<file path="src/rtl/la_cmd_rx.sv">
// rtl/la_cmd_rx.sv - UDP command frame decoder driving the logic analyser capture configuration
// Optional: define LA_CMD_CNT_EN to add ok_cnt/err_cnt accepted/rejected frame counters.
module la_cmd_rx #(
  parameter int          INPUT_WIDTH    = 6,
  parameter logic [7:0]  MAGIC          = 8'hA5,
  parameter logic [3:0]  DEF_CLK_CFG    = 4'hD,
  parameter logic [31:0] DEF_SAMPLE_NUM = 32'h0000_3FFF,
  parameter logic [1:0]  DEF_TRIG_TYPE  = 2'b11,
  parameter logic [2:0]  DEF_TRIG_CH    = 3'd0
) (
  input  logic        clk,
  input  logic        rst_n,
  input  logic        udp_rec_data_valid,
  input  logic [7:0]  udp_rec_rdata,
  input  logic [15:0] udp_rec_data_length,
  input  logic        capture_busy,
  output logic [3:0]  sample_clk_cfg,
  output logic [31:0] sample_num,
  output logic [1:0]  triger_type,
  output logic [2:0]  trigger_channel,
  output logic        sample_run,
  output logic        cmd_ok,
  output logic        cmd_err,
  output logic [2:0]  err_code
`ifdef LA_CMD_CNT_EN
  ,
  output logic [15:0] ok_cnt,
  output logic [15:0] err_cnt
`endif
);

  typedef enum logic [2:0] {
    S_IDLE, S_OPC, S_PAYLOAD, S_CHK, S_DONE, S_DRAIN
  } state_t;

  localparam logic [7:0] OP_CFG = 8'h01;
  localparam logic [7:0] OP_RUN = 8'h02;

  state_t      state_q, state_d;
  logic        is_cfg_q, is_cfg_d;
  logic [7:0]  cnt_q, cnt_d;
  logic [7:0]  xr_q, xr_d;
  logic [15:0] len_q, len_d;
  logic [2:0]  err_lat_q, err_lat_d;
  logic [3:0]  sh_clk_q, sh_clk_d;
  logic [31:0] sh_num_q, sh_num_d;
  logic [1:0]  sh_type_q, sh_type_d;
  logic [2:0]  sh_ch_q, sh_ch_d;
  logic [3:0]  clk_cfg_q, clk_cfg_d;
  logic [31:0] num_q, num_d;
  logic [1:0]  ttype_q, ttype_d;
  logic [2:0]  tch_q, tch_d;
  logic        run_q, run_d;
  logic        ok_q, ok_d;
  logic        err_q, err_d;
  logic [2:0]  code_q, code_d;
  logic [2:0]  eval_code;
`ifdef LA_CMD_CNT_EN
  logic [15:0] ok_cnt_q, ok_cnt_d;
  logic [15:0] err_cnt_q, err_cnt_d;
`endif

  // Frame parser and end-of-frame evaluation; all outputs come from flops
  always_comb begin
    state_d   = state_q;
    is_cfg_d  = is_cfg_q;
    cnt_d     = cnt_q;
    xr_d      = xr_q;
    len_d     = len_q;
    err_lat_d = err_lat_q;
    sh_clk_d  = sh_clk_q;
    sh_num_d  = sh_num_q;
    sh_type_d = sh_type_q;
    sh_ch_d   = sh_ch_q;
    clk_cfg_d = clk_cfg_q;
    num_d     = num_q;
    ttype_d   = ttype_q;
    tch_d     = tch_q;
    run_d     = 1'b0;
    ok_d      = 1'b0;
    err_d     = 1'b0;
    code_d    = code_q;
    eval_code = 3'd0;

    if (udp_rec_data_valid) begin
      cnt_d = (cnt_q == 8'hFF) ? cnt_q : cnt_q + 8'd1;
      xr_d  = xr_q ^ udp_rec_rdata;
      case (state_q)
        S_IDLE: begin
          // Byte 0 restarts all per-frame bookkeeping
          cnt_d     = 8'd1;
          xr_d      = udp_rec_rdata;
          len_d     = udp_rec_data_length;
          is_cfg_d  = 1'b0;
          err_lat_d = 3'd0;
          if (udp_rec_rdata == MAGIC) begin
            state_d = S_OPC;
          end else begin
            state_d   = S_DRAIN;
            err_lat_d = 3'd1;
          end
        end
        S_OPC: begin
          if (udp_rec_rdata == OP_CFG) begin
            state_d  = S_PAYLOAD;
            is_cfg_d = 1'b1;
          end else if (udp_rec_rdata == OP_RUN) begin
            state_d = S_CHK;
          end else begin
            state_d   = S_DRAIN;
            err_lat_d = 3'd2;
          end
        end
        S_PAYLOAD: begin
          // cnt_q is the index of the byte being received (byte 2 = clk_cfg)
          case (cnt_q)
            8'd2: sh_clk_d = udp_rec_rdata[3:0];
            8'd3: sh_num_d[31:24] = udp_rec_rdata;
            8'd4: sh_num_d[23:16] = udp_rec_rdata;
            8'd5: sh_num_d[15:8] = udp_rec_rdata;
            8'd6: sh_num_d[7:0] = udp_rec_rdata;
            8'd7: sh_type_d = udp_rec_rdata[1:0];
            8'd8: begin
              sh_ch_d = udp_rec_rdata[2:0];
              state_d = S_CHK;
            end
            default: ;
          endcase
        end
        S_CHK:   state_d = S_DONE;
        S_DONE: begin
          state_d   = S_DRAIN;
          err_lat_d = 3'd3;
        end
        default: state_d = S_DRAIN;
      endcase
    end else if (state_q != S_IDLE) begin
      // End of frame: first idle cycle after a valid run
      state_d = S_IDLE;
      if (err_lat_q != 3'd0)
        eval_code = err_lat_q;
      else if (state_q != S_DONE)
        eval_code = 3'd3;
      else if (len_q != {8'd0, cnt_q})
        eval_code = 3'd3;
      else if (xr_q != 8'd0)
        eval_code = 3'd4;
      else if (is_cfg_q && ((32'(sh_ch_q) >= 32'(INPUT_WIDTH)) || (sh_num_q == 32'd0)))
        eval_code = 3'd5;
      else if (!is_cfg_q && capture_busy)
        eval_code = 3'd6;
      else
        eval_code = 3'd0;

      if (eval_code == 3'd0) begin
        ok_d = 1'b1;
        if (is_cfg_q) begin
          clk_cfg_d = sh_clk_q;
          num_d     = sh_num_q;
          ttype_d   = sh_type_q;
          tch_d     = sh_ch_q;
        end else begin
          run_d = 1'b1;
        end
      end else begin
        err_d  = 1'b1;
        code_d = eval_code;
      end
    end
  end

`ifdef LA_CMD_CNT_EN
  // Frame statistics counters, wrapping naturally at 16 bits
  always_comb begin
    ok_cnt_d  = ok_d  ? ok_cnt_q + 16'd1  : ok_cnt_q;
    err_cnt_d = err_d ? err_cnt_q + 16'd1 : err_cnt_q;
  end
`endif

  // State register; reset drops any partial frame and restores defaults
  always_ff @(posedge clk or negedge rst_n) begin
    if (!rst_n) begin
      state_q   <= S_IDLE;
      is_cfg_q  <= 1'b0;
      cnt_q     <= 8'd0;
      xr_q      <= 8'd0;
      len_q     <= 16'd0;
      err_lat_q <= 3'd0;
      sh_clk_q  <= DEF_CLK_CFG;
      sh_num_q  <= DEF_SAMPLE_NUM;
      sh_type_q <= DEF_TRIG_TYPE;
      sh_ch_q   <= DEF_TRIG_CH;
      clk_cfg_q <= DEF_CLK_CFG;
      num_q     <= DEF_SAMPLE_NUM;
      ttype_q   <= DEF_TRIG_TYPE;
      tch_q     <= DEF_TRIG_CH;
      run_q     <= 1'b0;
      ok_q      <= 1'b0;
      err_q     <= 1'b0;
      code_q    <= 3'd0;
`ifdef LA_CMD_CNT_EN
      ok_cnt_q  <= 16'd0;
      err_cnt_q <= 16'd0;
`endif
    end else begin
      state_q   <= state_d;
      is_cfg_q  <= is_cfg_d;
      cnt_q     <= cnt_d;
      xr_q      <= xr_d;
      len_q     <= len_d;
      err_lat_q <= err_lat_d;
      sh_clk_q  <= sh_clk_d;
      sh_num_q  <= sh_num_d;
      sh_type_q <= sh_type_d;
      sh_ch_q   <= sh_ch_d;
      clk_cfg_q <= clk_cfg_d;
      num_q     <= num_d;
      ttype_q   <= ttype_d;
      tch_q     <= tch_d;
      run_q     <= run_d;
      ok_q      <= ok_d;
      err_q     <= err_d;
      code_q    <= code_d;
`ifdef LA_CMD_CNT_EN
      ok_cnt_q  <= ok_cnt_d;
      err_cnt_q <= err_cnt_d;
`endif
    end
  end

  assign sample_clk_cfg  = clk_cfg_q;
  assign sample_num      = num_q;
  assign triger_type     = ttype_q;
  assign trigger_channel = tch_q;
  assign sample_run      = run_q;
  assign cmd_ok          = ok_q;
  assign cmd_err         = err_q;
  assign err_code        = code_q;
`ifdef LA_CMD_CNT_EN
  assign ok_cnt  = ok_cnt_q;
  assign err_cnt = err_cnt_q;
`endif

endmodule

</file>
<file path="config.mk">
export PLATFORM = ihp-sg13g2
export DESIGN_NAME = la_cmd_rx
export DESIGN_NICKNAME = d
export VERILOG_FILES = /design/src/rtl/la_cmd_rx.sv
export SDC_FILE = /design/constraint.sdc
export NUM_CORES = 1
export LEC_CHECK = 0
export ABC_AREA = 1
export BUFFER_PORTS_ARGS = -buffer_cell sg13g2_buf_4
export CAP_MARGIN = 20
export CORE_AREA = 18 18 163 166
export DETAILED_ROUTE_END_ITERATION = 12
export DIE_AREA = 0 0 181 184
export GPL_TIMING_DRIVEN = 0
export MAX_ROUTING_LAYER = Metal4
export PLACE_DENSITY = 0.77
export SLEW_MARGIN = 20
export SYNTH_ARGS = -nofsm -noshare
export SYNTH_HDL_FRONTEND = slang
export SYNTH_SLANG_ARGS = --single-unit
</file>
<file path="constraint.sdc">
create_clock -name clk -period 2.05 [get_ports clk]
set_input_delay 0.41 -clock clk [delete_from_list [all_inputs] [get_ports clk]]
set_output_delay 0.41 -clock clk [all_outputs]
set_load 0.005 [all_outputs]
</file>
<file path="ihp-sg13g2_excerpts/config.mk">
# Some lines of ihp-sg13g2/config.mk
# The design's config.mk overrides what is set with ?=.
export DONT_USE_CELLS += \
sg13g2_lgcp_1 \
sg13g2_sighold \
sg13g2_slgcp_1 \
sg13g2_dfrbp_2
export IO_PLACER_V ?= Metal2
export IO_PLACER_H ?= Metal3
export MIN_ROUTING_LAYER    ?= Metal2
export MAX_ROUTING_LAYER    ?= Metal5
</file>
<file path="ihp-sg13g2_excerpts/tech.lef">
# Some lines of ihp-sg13g2/lef/sg13g2_tech.lef
LAYER Metal1
  TYPE ROUTING ;
  DIRECTION HORIZONTAL ;
  PITCH 0.42 ;
  WIDTH 0.16 ;
END Metal1
LAYER Metal2
  TYPE ROUTING ;
  DIRECTION VERTICAL ;
  PITCH 0.48 ;
  WIDTH 0.20 ;
END Metal2
LAYER Metal3
  TYPE ROUTING ;
  DIRECTION HORIZONTAL ;
  PITCH 0.42 ;
  WIDTH 0.20 ;
END Metal3
LAYER Metal4
  TYPE ROUTING ;
  DIRECTION VERTICAL ;
  PITCH 0.48 ;
  WIDTH 0.20 ;
END Metal4
LAYER Metal5
  TYPE ROUTING ;
  DIRECTION HORIZONTAL ;
  PITCH 0.42 ;
  WIDTH 0.20 ;
END Metal5
# Some lines of ihp-sg13g2/lef/sg13g2_stdcell.lef
SITE CoreSite
  CLASS CORE ;
  SIZE 0.48 BY 3.78 ;
END CoreSite
</file>
<file path="ihp-sg13g2_excerpts/setRC.tcl">
# Some lines of ihp-sg13g2/setRC.tcl
# kohm/um and pF/um, for estimates until the routed wires are extracted.
set_layer_rc -layer Metal2 -resistance 2.53519E-03 -capacitance 1.69121E-04
set_layer_rc -layer Metal3 -resistance 1.54329E-03 -capacitance 1.82832E-04
set_layer_rc -layer Metal4 -resistance 6.31424E-04 -capacitance 1.66454E-04
set_layer_rc -layer Metal5 -resistance 6.84051E-04 -capacitance 8.57431E-05
set_wire_rc -signal -resistance 2.07259E-03 -capacitance 1.73072E-04
set_wire_rc -clock -resistance 2.48603E-03 -capacitance 1.44812E-04
</file>
<file path="ihp-sg13g2_excerpts/cells.lib">
/* Excerpt of the cell library that the flow read, with its values unchanged. Cells: for some kinds
   of gate, the type with the most total area after synthesis of the first run. Some cells of the
   worst setup path after layout of the first run are included. Some of that path's arcs have their
   delay table, in full. Further tables are examples, with their first few index points only. Other
   cells, attributes and tables are omitted. */
/* ihp-sg13g2/lib/sg13g2_stdcell_typ_1p20V_25C.lib */
library (sg13g2_stdcell_typ_1p20V_25C) {
  delay_model : table_lookup;
  capacitive_load_unit (1,pf);
  leakage_power_unit : "1pW";
  time_unit : "1ns";
  voltage_unit : "1V";
  input_threshold_pct_fall : 50;
  input_threshold_pct_rise : 50;
  nom_temperature : 25;
  nom_voltage : 1.2;
  output_threshold_pct_fall : 50;
  output_threshold_pct_rise : 50;
  slew_lower_threshold_pct_fall : 20;
  slew_lower_threshold_pct_rise : 20;
  slew_upper_threshold_pct_fall : 80;
  slew_upper_threshold_pct_rise : 80;
  operating_conditions (sg13g2_stdcell_typ_1p20V_25C) {
    process : 1;
    temperature : 25;
    voltage : 1.2;
  }
  lu_table_template (TIMING_DELAY_7x7ds1) {
    variable_1 : input_net_transition;
    variable_2 : total_output_net_capacitance;
  }
  power_lut_template (passive_POWER_7x1ds1) {
    variable_1 : input_transition_time;
  }
  cell (sg13g2_a21oi_2) {
    area : 14.5152;
    pin (Y) {
      direction : "output";
      function : "!((A1*A2)+B1)";
      max_capacitance : 0.6;
      timing () {
        related_pin : "A1";
        timing_sense : negative_unate;
        timing_type : combinational;
        cell_rise (TIMING_DELAY_7x7ds1) {
          index_1 ("0.0186, 0.0966, 0.174, 0.3294, 0.6408, 1.263, 2.5074");
          index_2 ("0.001, 0.0468, 0.078, 0.1296, 0.216, 0.36, 0.6");
          values ( \
            "0.0426892, 0.17852, 0.269002, 0.418546, 0.668609, 1.08553, 1.78121", \
            "0.0672979, 0.210893, 0.301835, 0.45173, 0.702437, 1.11971, 1.81559", \
            "0.0802396, 0.238021, 0.330107, 0.480263, 0.7311, 1.14825, 1.84389", \
            "0.0951889, 0.285704, 0.384, 0.537452, 0.789222, 1.20678, 1.90207", \
            "0.110399, 0.361723, 0.476112, 0.64425, 0.905577, 1.32634, 2.02224", \
            "0.124845, 0.46811, 0.612654, 0.813549, 1.10723, 1.55231, 2.25791", \
            "0.1438, 0.608124, 0.804323, 1.06648, 1.4228, 1.93615, 2.69882" \
          );
        }
      }
    }
    pin (A1) {
      direction : "input";
      capacitance : 0.00581304;
    }
    pin (A2) {
      direction : "input";
      capacitance : 0.00608028;
    }
    pin (B1) {
      direction : "input";
      capacitance : 0.00564011;
    }
  }
  cell (sg13g2_buf_8) {
    area : 23.5872;
    pin (X) {
      direction : "output";
      function : "A";
      max_capacitance : 2.4;
      timing () {
        related_pin : "A";
        timing_sense : positive_unate;
        timing_type : combinational;
        cell_fall (TIMING_DELAY_7x7ds1) {
          index_1 ("0.0186, 0.0966, 0.174, 0.3294, 0.6408, 1.263, 2.5074");
          index_2 ("0.001, 0.1872, 0.312, 0.5184, 0.864, 1.44, 2.4");
          values ( \
            "0.0630408, 0.128584, 0.164302, 0.222447, 0.319423, 0.480942, 0.749679", \
            "0.100198, 0.166951, 0.202729, 0.260967, 0.357986, 0.519298, 0.787991", \
            "0.124937, 0.193854, 0.229647, 0.287936, 0.384826, 0.546217, 0.814808", \
            "0.160674, 0.234479, 0.270332, 0.328381, 0.425315, 0.58644, 0.855168", \
            "0.209615, 0.292884, 0.329405, 0.386781, 0.483137, 0.643491, 0.912004", \
            "0.270826, 0.368124, 0.405768, 0.465241, 0.5607, 0.720198, 0.98756", \
            "0.347584, 0.465706, 0.509064, 0.569767, 0.666411, 0.82741, 1.09411" \
          );
        }
      }
    }
    pin (A) {
      direction : "input";
      capacitance : 0.00856578;
    }
  }
  cell (sg13g2_dfrbpq_1) {
    area : 48.9888;
    cell_leakage_power : 510.516;
    pin (Q) {
      direction : "output";
      function : "IQ";
      max_capacitance : 0.3;
    }
    pin (CLK) {
      direction : "input";
      capacitance : 0.00276968;
      internal_power () {
        rise_power (passive_POWER_7x1ds1) {
          index_1 ("0.0186, 0.0966");
          values ( \
            "0.0110468, 0.0106605" \
          );
        }
      }
    }
    pin (D) {
      direction : "input";
      capacitance : 0.00141962;
    }
    pin (RESET_B) {
      direction : "input";
      capacitance : 0.00508666;
    }
    ff (IQ,IQN) {
      clear : "RESET_B'";
      clocked_on : "CLK";
      next_state : "D";
    }
  }
  cell (sg13g2_inv_1) {
    area : 5.4432;
    cell_leakage_power : 63.0032;
    pin (Y) {
      direction : "output";
      function : "!(A)";
      max_capacitance : 0.3;
    }
    pin (A) {
      direction : "input";
      capacitance : 0.00286745;
    }
  }
  cell (sg13g2_nand2_2) {
    area : 10.8864;
    cell_leakage_power : 160.595;
    pin (Y) {
      direction : "output";
      function : "!(A*B)";
      max_capacitance : 0.6;
      timing () {
        related_pin : "A";
        timing_sense : negative_unate;
        timing_type : combinational;
        cell_rise (TIMING_DELAY_7x7ds1) {
          index_1 ("0.0186, 0.0966, 0.174, 0.3294, 0.6408, 1.263, 2.5074");
          index_2 ("0.001, 0.0468, 0.078, 0.1296, 0.216, 0.36, 0.6");
          values ( \
            "0.0204448, 0.0866931, 0.130066, 0.201709, 0.321519, 0.521535, 0.854174", \
            "0.0389719, 0.129352, 0.17423, 0.246253, 0.366263, 0.566894, 0.898911", \
            "0.0479238, 0.162963, 0.213153, 0.287989, 0.408361, 0.608127, 0.94122", \
            "0.0586559, 0.215349, 0.278572, 0.365618, 0.493871, 0.696396, 1.0294", \
            "0.0700427, 0.290943, 0.376267, 0.490198, 0.644725, 0.866484, 1.20814", \
            "0.0791267, 0.387389, 0.510154, 0.665455, 0.870482, 1.14542, 1.53377", \
            "0.0791996, 0.503868, 0.678895, 0.90381, 1.19155, 1.56492, 2.05927" \
          );
        }
      }
    }
    pin (A) {
      direction : "input";
      capacitance : 0.00559162;
    }
    pin (B) {
      direction : "input";
      capacitance : 0.00571313;
    }
  }
  cell (sg13g2_nor2_1) {
    area : 7.2576;
    cell_leakage_power : 82.9235;
    pin (Y) {
      direction : "output";
      function : "!(A+B)";
      max_capacitance : 0.3;
    }
    pin (A) {
      direction : "input";
      capacitance : 0.00304068;
    }
    pin (B) {
      direction : "input";
      capacitance : 0.00291906;
    }
  }
  cell (sg13g2_o21ai_1) {
    area : 9.072;
    cell_leakage_power : 126.64;
    pin (Y) {
      direction : "output";
      function : "!((A1+A2)*B1)";
      max_capacitance : 0.3;
    }
    pin (A1) {
      direction : "input";
      capacitance : 0.00337155;
    }
    pin (A2) {
      direction : "input";
      capacitance : 0.0033406;
    }
    pin (B1) {
      direction : "input";
      capacitance : 0.00320963;
    }
  }
}
</file>
The excerpt's cells in the synthesized netlist of the first run
{"cell": "dfrbpq_1", "count": 126, "total_area_um2": 6172.6}
{"cell": "nand2_2", "count": 84, "total_area_um2": 914.5}
{"cell": "o21ai_1", "count": 52, "total_area_um2": 471.7}
{"cell": "inv_1", "count": 68, "total_area_um2": 370.1}
{"cell": "nor2_1", "count": 39, "total_area_um2": 283.0}
{"cell": "buf_8", "count": 3, "total_area_um2": 70.8}
{"cell": "a21oi_2", "count": 2, "total_area_um2": 29.0}
{"cell": "other types (24)", "count": 280, "total_area_um2": 2792.3}
{"cell": "total", "count": 654, "total_area_um2": 11104.1}

Slew, load and delay along the final worst setup path of the first run
With extracted wires. A load is pins plus wire; the timer also models wire resistance, so a delay can differ from the table's value at that load.
{"block": "layout_launch", "kind": "register -> register", "launch_clk_at_ns": 0.3569}
{"cell": "dfrbpq_1", "pins": "CLK -> Q", "edges": "rise -> fall", "wire_delay_in_ns": 0.0000, "in_slew_ns": 0.0238, "load_cap_pF": 0.0235, "cell_delay_ns": 0.2118, "out_arrival_ns": 0.5687}
{"cell": "nor2_2", "pins": "A -> Y", "edges": "fall -> rise", "wire_delay_in_ns": 0.0001, "in_slew_ns": 0.0780, "load_cap_pF": 0.0253, "cell_delay_ns": 0.1349, "out_arrival_ns": 0.7037}
{"cell": "nand2_2", "pins": "A -> Y", "edges": "rise -> fall", "wire_delay_in_ns": 0.0006, "in_slew_ns": 0.1203, "load_cap_pF": 0.0154, "cell_delay_ns": 0.0924, "out_arrival_ns": 0.7967}
{"cell": "nor2_2", "pins": "A -> Y", "edges": "fall -> rise", "wire_delay_in_ns": 0.0002, "in_slew_ns": 0.0710, "load_cap_pF": 0.0058, "cell_delay_ns": 0.0703, "out_arrival_ns": 0.8673}
{"cell": "nand2_1", "pins": "B -> Y", "edges": "rise -> fall", "wire_delay_in_ns": 0.0000, "in_slew_ns": 0.0528, "load_cap_pF": 0.0093, "cell_delay_ns": 0.0821, "out_arrival_ns": 0.9494}
{"cell": "nor2_2", "pins": "A -> Y", "edges": "fall -> rise", "wire_delay_in_ns": 0.0001, "in_slew_ns": 0.0693, "load_cap_pF": 0.0046, "cell_delay_ns": 0.0661, "out_arrival_ns": 1.0157}
{"cell": "nand3_1", "pins": "A -> Y", "edges": "rise -> fall", "wire_delay_in_ns": 0.0000, "in_slew_ns": 0.0432, "load_cap_pF": 0.0088, "cell_delay_ns": 0.1008, "out_arrival_ns": 1.1165}
{"cell": "a21oi_2", "pins": "A1 -> Y", "edges": "fall -> rise", "wire_delay_in_ns": 0.0001, "in_slew_ns": 0.0972, "load_cap_pF": 0.0120, "cell_delay_ns": 0.1019, "out_arrival_ns": 1.2186}
{"cell": "nand2_2", "pins": "B -> Y", "edges": "rise -> fall", "wire_delay_in_ns": 0.0001, "in_slew_ns": 0.0770, "load_cap_pF": 0.0096, "cell_delay_ns": 0.0719, "out_arrival_ns": 1.2906}
{"cell": "nor2_2", "pins": "B -> Y", "edges": "fall -> rise", "wire_delay_in_ns": 0.0001, "in_slew_ns": 0.0459, "load_cap_pF": 0.0094, "cell_delay_ns": 0.0655, "out_arrival_ns": 1.3561}
{"cell": "buf_8", "pins": "A -> X", "edges": "rise -> rise", "wire_delay_in_ns": 0.0001, "in_slew_ns": 0.0591, "load_cap_pF": 0.0547, "cell_delay_ns": 0.0958, "out_arrival_ns": 1.4520}
{"cell": "nand3_1", "pins": "A -> Y", "edges": "rise -> fall", "wire_delay_in_ns": 0.0014, "in_slew_ns": 0.0406, "load_cap_pF": 0.0088, "cell_delay_ns": 0.0999, "out_arrival_ns": 1.5532}
{"cell": "buf_8", "pins": "A -> X", "edges": "fall -> fall", "wire_delay_in_ns": 0.0000, "in_slew_ns": 0.1212, "load_cap_pF": 0.0900, "cell_delay_ns": 0.1392, "out_arrival_ns": 1.6924}
{"cell": "buf_16", "pins": "A -> X", "edges": "fall -> fall", "wire_delay_in_ns": 0.0027, "in_slew_ns": 0.0510, "load_cap_pF": 0.0156, "cell_delay_ns": 0.0811, "out_arrival_ns": 1.7763}
{"cell": "buf_1", "pins": "A -> X", "edges": "fall -> fall", "wire_delay_in_ns": 0.0001, "in_slew_ns": 0.0201, "load_cap_pF": 0.0531, "cell_delay_ns": 0.1744, "out_arrival_ns": 1.9508}
{"cell": "nand2_2", "pins": "A -> Y", "edges": "fall -> rise", "wire_delay_in_ns": 0.0007, "in_slew_ns": 0.1684, "load_cap_pF": 0.0138, "cell_delay_ns": 0.0788, "out_arrival_ns": 2.0303}
{"cell": "nand2_2", "pins": "A -> Y", "edges": "rise -> fall", "wire_delay_in_ns": 0.0002, "in_slew_ns": 0.0620, "load_cap_pF": 0.0119, "cell_delay_ns": 0.0660, "out_arrival_ns": 2.0965}
{"block": "layout_capture", "t_arrival_ns": 2.0967, "required_time_ns": 2.2856, "setup_slack_ns": 0.1890}

==> run metrics, run 1 <==
syn_area_per_cell=17.0 sq um; Pins Over Slew Limit=0; vias in the first global route=5337; max frequency=537 MHz; Core Rows=38; Core Box Area=20800 sq um; LEAKAGE=0.537 uW; fillers=963; CTS tree=done; post-synth cell types=31; Clock transition at path regs=20 ps; Metal3 Wirelength=9240 um; simple-gate share of the synthesized area=26.4%; clock sinks=126; Final HPWL DP=16600 um; Die Width=181 um; Synth Warn #=1; io pins=75; setup bufs post-CTS=0; Synth Cell Area=11100 sq um; WP data arrival=2100 ps; final setup vio count=0; P per Cell Area=531 nW/um^2; initial antenna violation count=0; multiplexer share of the synthesized area=1.80%; largest family of logic cells by synthesized area=simple AND/OR/NAND/NOR gates; first-pass GRT wire length=35900 um; max-fanout violation count=1; status=finished, violations left; Die ar.=33300 sq um; Root Driver=buf_8; skew final=7.10 ps; data required time of the worst path=2290 ps; Vias per Instance=6.20; Metal2 WL=12000 um; layout cell share with drive strength beyond 1=29.0%; Residual DRC=0; cell count after synthesis=654; via count=5094; Final Hold Viols=0; Num CTS Buffers=49; worst-path fanout max=8; clock latency on the worst-skew pair=360 ps; drt pass-1 iters=5; CTS Buffer Depth=3; failing checks=fanout limit; Metal4 WL=1380 um; routability congestion estimate=0.641; Initial Util=53.5%; Seq/Total Area, Yosys=55.6%; syn nets=682; setup TNS=0 ps; Resize count post-CTS=0; routed wire length per instance=27.5 um; Setup WS post-layout=189 ps; minimum clock period after layout=1860 ps; final period utilization=90.8%; post-route ant nets=0; Max IR drop VDD=14.2 mV; worst hold path class=primary input to flip-flop; drt first-iter violations=337; Max transition margin=89.2%; xor/xnor cell area share of the yosys netlist=2.09%; Compound-Gate Fraction of Synth Area=6.37%; Layout area overhead=25.9%; I/O Buffers=71; RSZ-0062 raised after global routing=false; startpoint type of the worst setup path=flip-flop; nets@finish=850; # H-tree levels=5; Hold Buf Count CTS=0; worst-margin pin slew=270 ps; # Taps=0; ANT cells=0; largest net degree at the start of global routing=17; WS Path Type=flip-flop to flip-flop; pre-CTS WS=237 ps; final wirelength=22600 um; Tot GR Track Use=13.0%; Max-Cap Viols=0; flops & latches, synth=126; global route overflow=0; DIE HEIGHT=184 um; endpoint class of the critical path=flip-flop
## Yosys cell counts, drive strengths merged
master	count	area, sq um
a221oi	1	14.5
xnor2	3	43.5
a21o	2	25.4
dfrbpq	126	6170
nor2b	1	9.07
nor2	46	359
nand3b	1	12.7
nand3	17	154
nor4	3	43.5
inv	69	377
buf	35	486
and2	1	9.07
a22oi	2	21.7
o21ai	52	472
nand4	45	490
xor2	13	189
nor3	5	59.9
a21oi	18	174
nand2	196	1730
nand2b	7	63.5
mux2	11	200
## power by group
group	total (uW)	switching (uW)	internal (uW)
clock	3240	928	2310
combinational	541	316	225
sequential	3650	77.5	3570
## per-stage QoR
stage	utilization [%]	cell area [sq um]	hold WS (ps)	std cells	power, uW
3_3_place_gp	58.5	12100	277	725	4150
5_1_grt	67.4	14000	202	822	7640
6_report	67.4	14000	223	822	7430
4_1_cts	67.4	14000	204	822	7440
3_5_place_dp	60.1	12500	278	771	4210
2_1_floorplan	-	11100	266	654	3990
## routing by layer
metal / part of all wire [%] / GRT usage, %
Metal2: 53 / 24.4
Metal3: 41 / 13.5
Metal4: 6.1 / 0.930
Metal5: 0 / -
## cell families (layout without fill, tap and decap cells)
family          after synthesis  after routing
mux                          11             11
buf+inv                     104            272
simple gates                322            322
flops                       126            126
xor+xnor                     16             16
compound gates               75             75
## flip-flops by register name, summed over array words and instances, names as in the netlist
name / cells
sample_num: 32
sh_num_q: 32
len_q: 16
cnt_q: 8
xr_q: 8
sample_clk_cfg: 4
sh_clk_q: 4
err_code: 3
sh_ch_q: 3
state_q: 3
trigger_channel: 3
err_lat_q: 2
sh_type_q: 2
triger_type: 2
cmd_err: 1
cmd_ok: 1
is_cfg_q: 1
sample_run: 1
## worst max-delay path, stage by stage (launching register included)
cell      delay (ps)
dfrbpq_1         210
nor2_2           130
nand2_2           90
nor2_2            70
nand2_1           80
nor2_2            70
nand3_1          100
a21oi_2          100
nand2_2           70
nor2_2            70
buf_8            100
nand3_1          100
buf_8            140
buf_16            80
buf_1            170
nand2_2           80
nand2_2           70
## layout make-up
class | count | area (sq um) | area share [%]
inverters | 69 | 377 | 2.70
clock inverters | 2 | 10.9 | 0.0779
flip-flops and latches | 126 | 6170 | 44.1
multi-input cells | 424 | 4070 | 29.1
plain buffers | 35 | 486 | 3.48
repair buffers | 117 | 1360 | 9.76
clock buffers | 49 | 1500 | 10.8
## cell usage in the layout (no fill, tap or decap)
cell,count
dfrbpq_1,126
nand2_1,112
nand2_2,84
buf_4,72
inv_1,70
buf_1,60
o21ai_1,52
nand4_1,45
nor2_1,39
buf_8,36
buf_16,20
nand3_1,17
a21oi_1,16
buf_2,13
xor2_1,13
mux2_1,11
nand2b_1,7
nor2_2,7
xnor2_1,3
nor3_1,3
nor3_2,2
a22oi_1,2
a21oi_2,2
a21o_1,2
nor4_1,2
and2_1,1
inv_2,1
nand3b_1,1
nor2b_1,1
a221oi_1,1
nor4_2,1
## final timing paths
path	start	to	slack (ps)	cells after the start
worst max-delay path	state_q[0]	sample_num[19]	190	16
worst min-delay path	udp_rec_data_length[14]	len_q[14]	220	3
worst max register to register	state_q[0]	sample_num[19]	190	16
worst min register to register	sample_num[1]	sample_num[1]	280	2
max in group asynchronous	rst_n	sample_num[20]	800	5
min in group asynchronous	rst_n	sh_num_q[5]	660	3
Power figures use the tool's default switching activity.
==> inputs of run 2 (changes only) <==
--- a/config.mk
+++ b/config.mk
@@ -6,14 +6,16 @@
 export NUM_CORES = 1
 export LEC_CHECK = 0
 export ABC_AREA = 1
-export BUFFER_PORTS_ARGS = -buffer_cell sg13g2_buf_4
 export CAP_MARGIN = 20
+export CELL_PAD_IN_SITES_DETAIL_PLACEMENT = 0
+export CELL_PAD_IN_SITES_GLOBAL_PLACEMENT = 1
 export CORE_AREA = 18 18 163 166
 export DETAILED_ROUTE_END_ITERATION = 12
 export DIE_AREA = 0 0 181 184
+export DONT_BUFFER_PORTS = 1
 export GPL_TIMING_DRIVEN = 0
 export MAX_ROUTING_LAYER = Metal4
-export PLACE_DENSITY = 0.77
+export PLACE_DENSITY = 0.87
 export SLEW_MARGIN = 20
 export SYNTH_ARGS = -nofsm -noshare
 export SYNTH_HDL_FRONTEND = slang
==> run metrics, run 2 (synthesis results as in run 1) <==
# H-tree levels=5; CTS Buffer Depth=3; highest-delay cell along the critical path=buf_1; P per Cell Area=571 nW/um^2; routed wire length per instance=28.0 um; R2R setup slack=260 ps; Worst R2R Path Depth=15; pre-CTS WS=236 ps; via count=4634; Initial Util=53.5%; fillers=1024; vias in the first global route=4898; Clock transition at path regs=20 ps; final wirelength=20500 um; Pins Over Slew Limit=0; minimum clock period after layout=1790 ps; data required time of the worst path=2290 ps; Max IR drop VDD=9.02 mV; RSZ-0062 raised after global routing=false; initial antenna violation count=0; global route overflow=0; post-route cell area=12800 sq um; Tot GR Track Use=11.8%; Vias per Instance=6.35; Fin Hold WS=122 ps; io pins=75; Endpoint, Worst Hold=sh_num_q[11]; setup TNS=0 ps; Core Box Area=20800 sq um; final setup vio count=0; Reg area=6170 sq um; drt first-iter violations=274; Bufs and invs on worst path=7; Layout area overhead=15.3%; Setup WS post-layout=258 ps; skew final=17.2 ps; Post-DP Area=11300 sq um; hold_sp=udp_rec_rdata[3]; failing checks=fanout limit; LEAKAGE=0.590 uW; worst-path fanout max=8; Max-Cap Viols=0; worst flop-to-flop path endpoint=sample_num[16]; most frequent cells in the layout=126 x dfrbpq_1, 112 x nand2_1, 84 x nand2_2, 70 x inv_1, 52 x o21ai_1; startpoint type of the worst setup path=flip-flop; largest net degree at the start of global routing=127; Residual DRC=0; ANT cells=0; Max transition margin=89.7%; Die ar.=33300 sq um; Num CTS Buffers=49; layout cell share with drive strength beyond 1=22.9%; Die Width=181 um; first-pass GRT wire length=32600 um; worst r2r src=is_cfg_q; Core Rows=38; max-fanout violation count=1; Final Hold Viols=0; Root Driver=buf_8; CTS tree=done; DIE HEIGHT=184 um; max frequency=558 MHz; # Taps=0; Final HPWL DP=14800 um; fin util=61.7%; hold depth=1; worst hold path class=primary input to flip-flop; WP data arrival=2030 ps; Resize count post-CTS=0; endpoint class of the critical path=flip-flop; CP peak stage delay=190 ps; clock latency on the worst-skew pair=370 ps; Hold Buf Count CTS=0; status=finished, violations left; commonest non-fill, non-tap cell in the layout=dfrbpq_1; routability congestion estimate=0.610; clock sinks=126; Crit path max-delay family=buffers and inverters; post-route ant nets=0; final period utilization=87.4%; I/O Buffers=0; nets@finish=758; Multi-input gate area=4070 sq um; WS Path Type=flip-flop to flip-flop; drt pass-1 iters=4; worst-margin pin slew=259 ps; worst-path cell chain=buf_2 > buf_1 > inv_1 > nand3_1 > nand3_1 > a21oi_2 > nand2_2 > nor2_2 > buf_8 > nand3_1 > buf_8 > buf_16 > buf_1 > nand2_2 > nand2_2; setup bufs post-CTS=0
run 2: worst reg2reg max path: stages, from the launching register on:
cell,delay (ps)
dfrbpq_1,170
buf_2,80
buf_1,190
inv_1,100
nand3_1,60
nand3_1,110
a21oi_2,90
nand2_2,70
nor2_2,70
buf_8,90
nand3_1,100
buf_8,140
buf_16,80
buf_1,190
nand2_2,70
nand2_2,50
run 2: worst max path at each step:
stage                            start              to  slack [ps]  depth (start not counted)
global placement    udp_rec_data_valid     sh_num_q[8]         400                          9
detailed placement  udp_rec_data_valid    sh_num_q[15]         240                         10
CTS                           is_cfg_q  sample_num[16]         230                         15
global route                  is_cfg_q  sample_num[16]          60                         15
floorplan           udp_rec_data_valid     sh_num_q[8]         640                          9
finish                        is_cfg_q  sample_num[16]         260                         15
run 2: layout make-up:
| type | instances | area share (%) |
|---|---|---|
| plain buffers | 35 | 3.80 |
| clock buffers | 49 | 11.8 |
| multi-input cells | 424 | 31.8 |
| flip-flops and latches | 126 | 48.2 |
| clock inverters | 2 | 0.0850 |
| repair buffers | 25 | 1.42 |
| inverters | 69 | 2.95 |
run 2: metal layers:
| layer | GRT usage, % | part of all wire [%] | wire [um] | vias to the layer above |
|---|---|---|---|---|
| Metal5 | - | 0 | 0 | - |
| Metal4 | 0 | 3.8 | 779 | 0 |
| Metal3 | 13.3 | 45 | 9130 | 114 |
| Metal2 | 21.7 | 52 | 10600 | 2145 |
| Metal1 | - | - | - | 2375 |
run 2: report_power, final:
part	internal [uW]	total [uW]	switching, uW
clock	2310	3230	917
combinational	186	432	246
sequential	3570	3650	78.5
run 2: stage by stage:
| stage | instances | total power (uW) |
|---|---|---|
| 2_1_floorplan | 654 | 3990 |
| 5_1_grt | 730 | 7530 |
| 4_1_cts | 730 | 7340 |
| 6_report | 730 | 7310 |
| 3_5_place_dp | 679 | 4100 |
| 3_3_place_gp | 654 | 4070 |
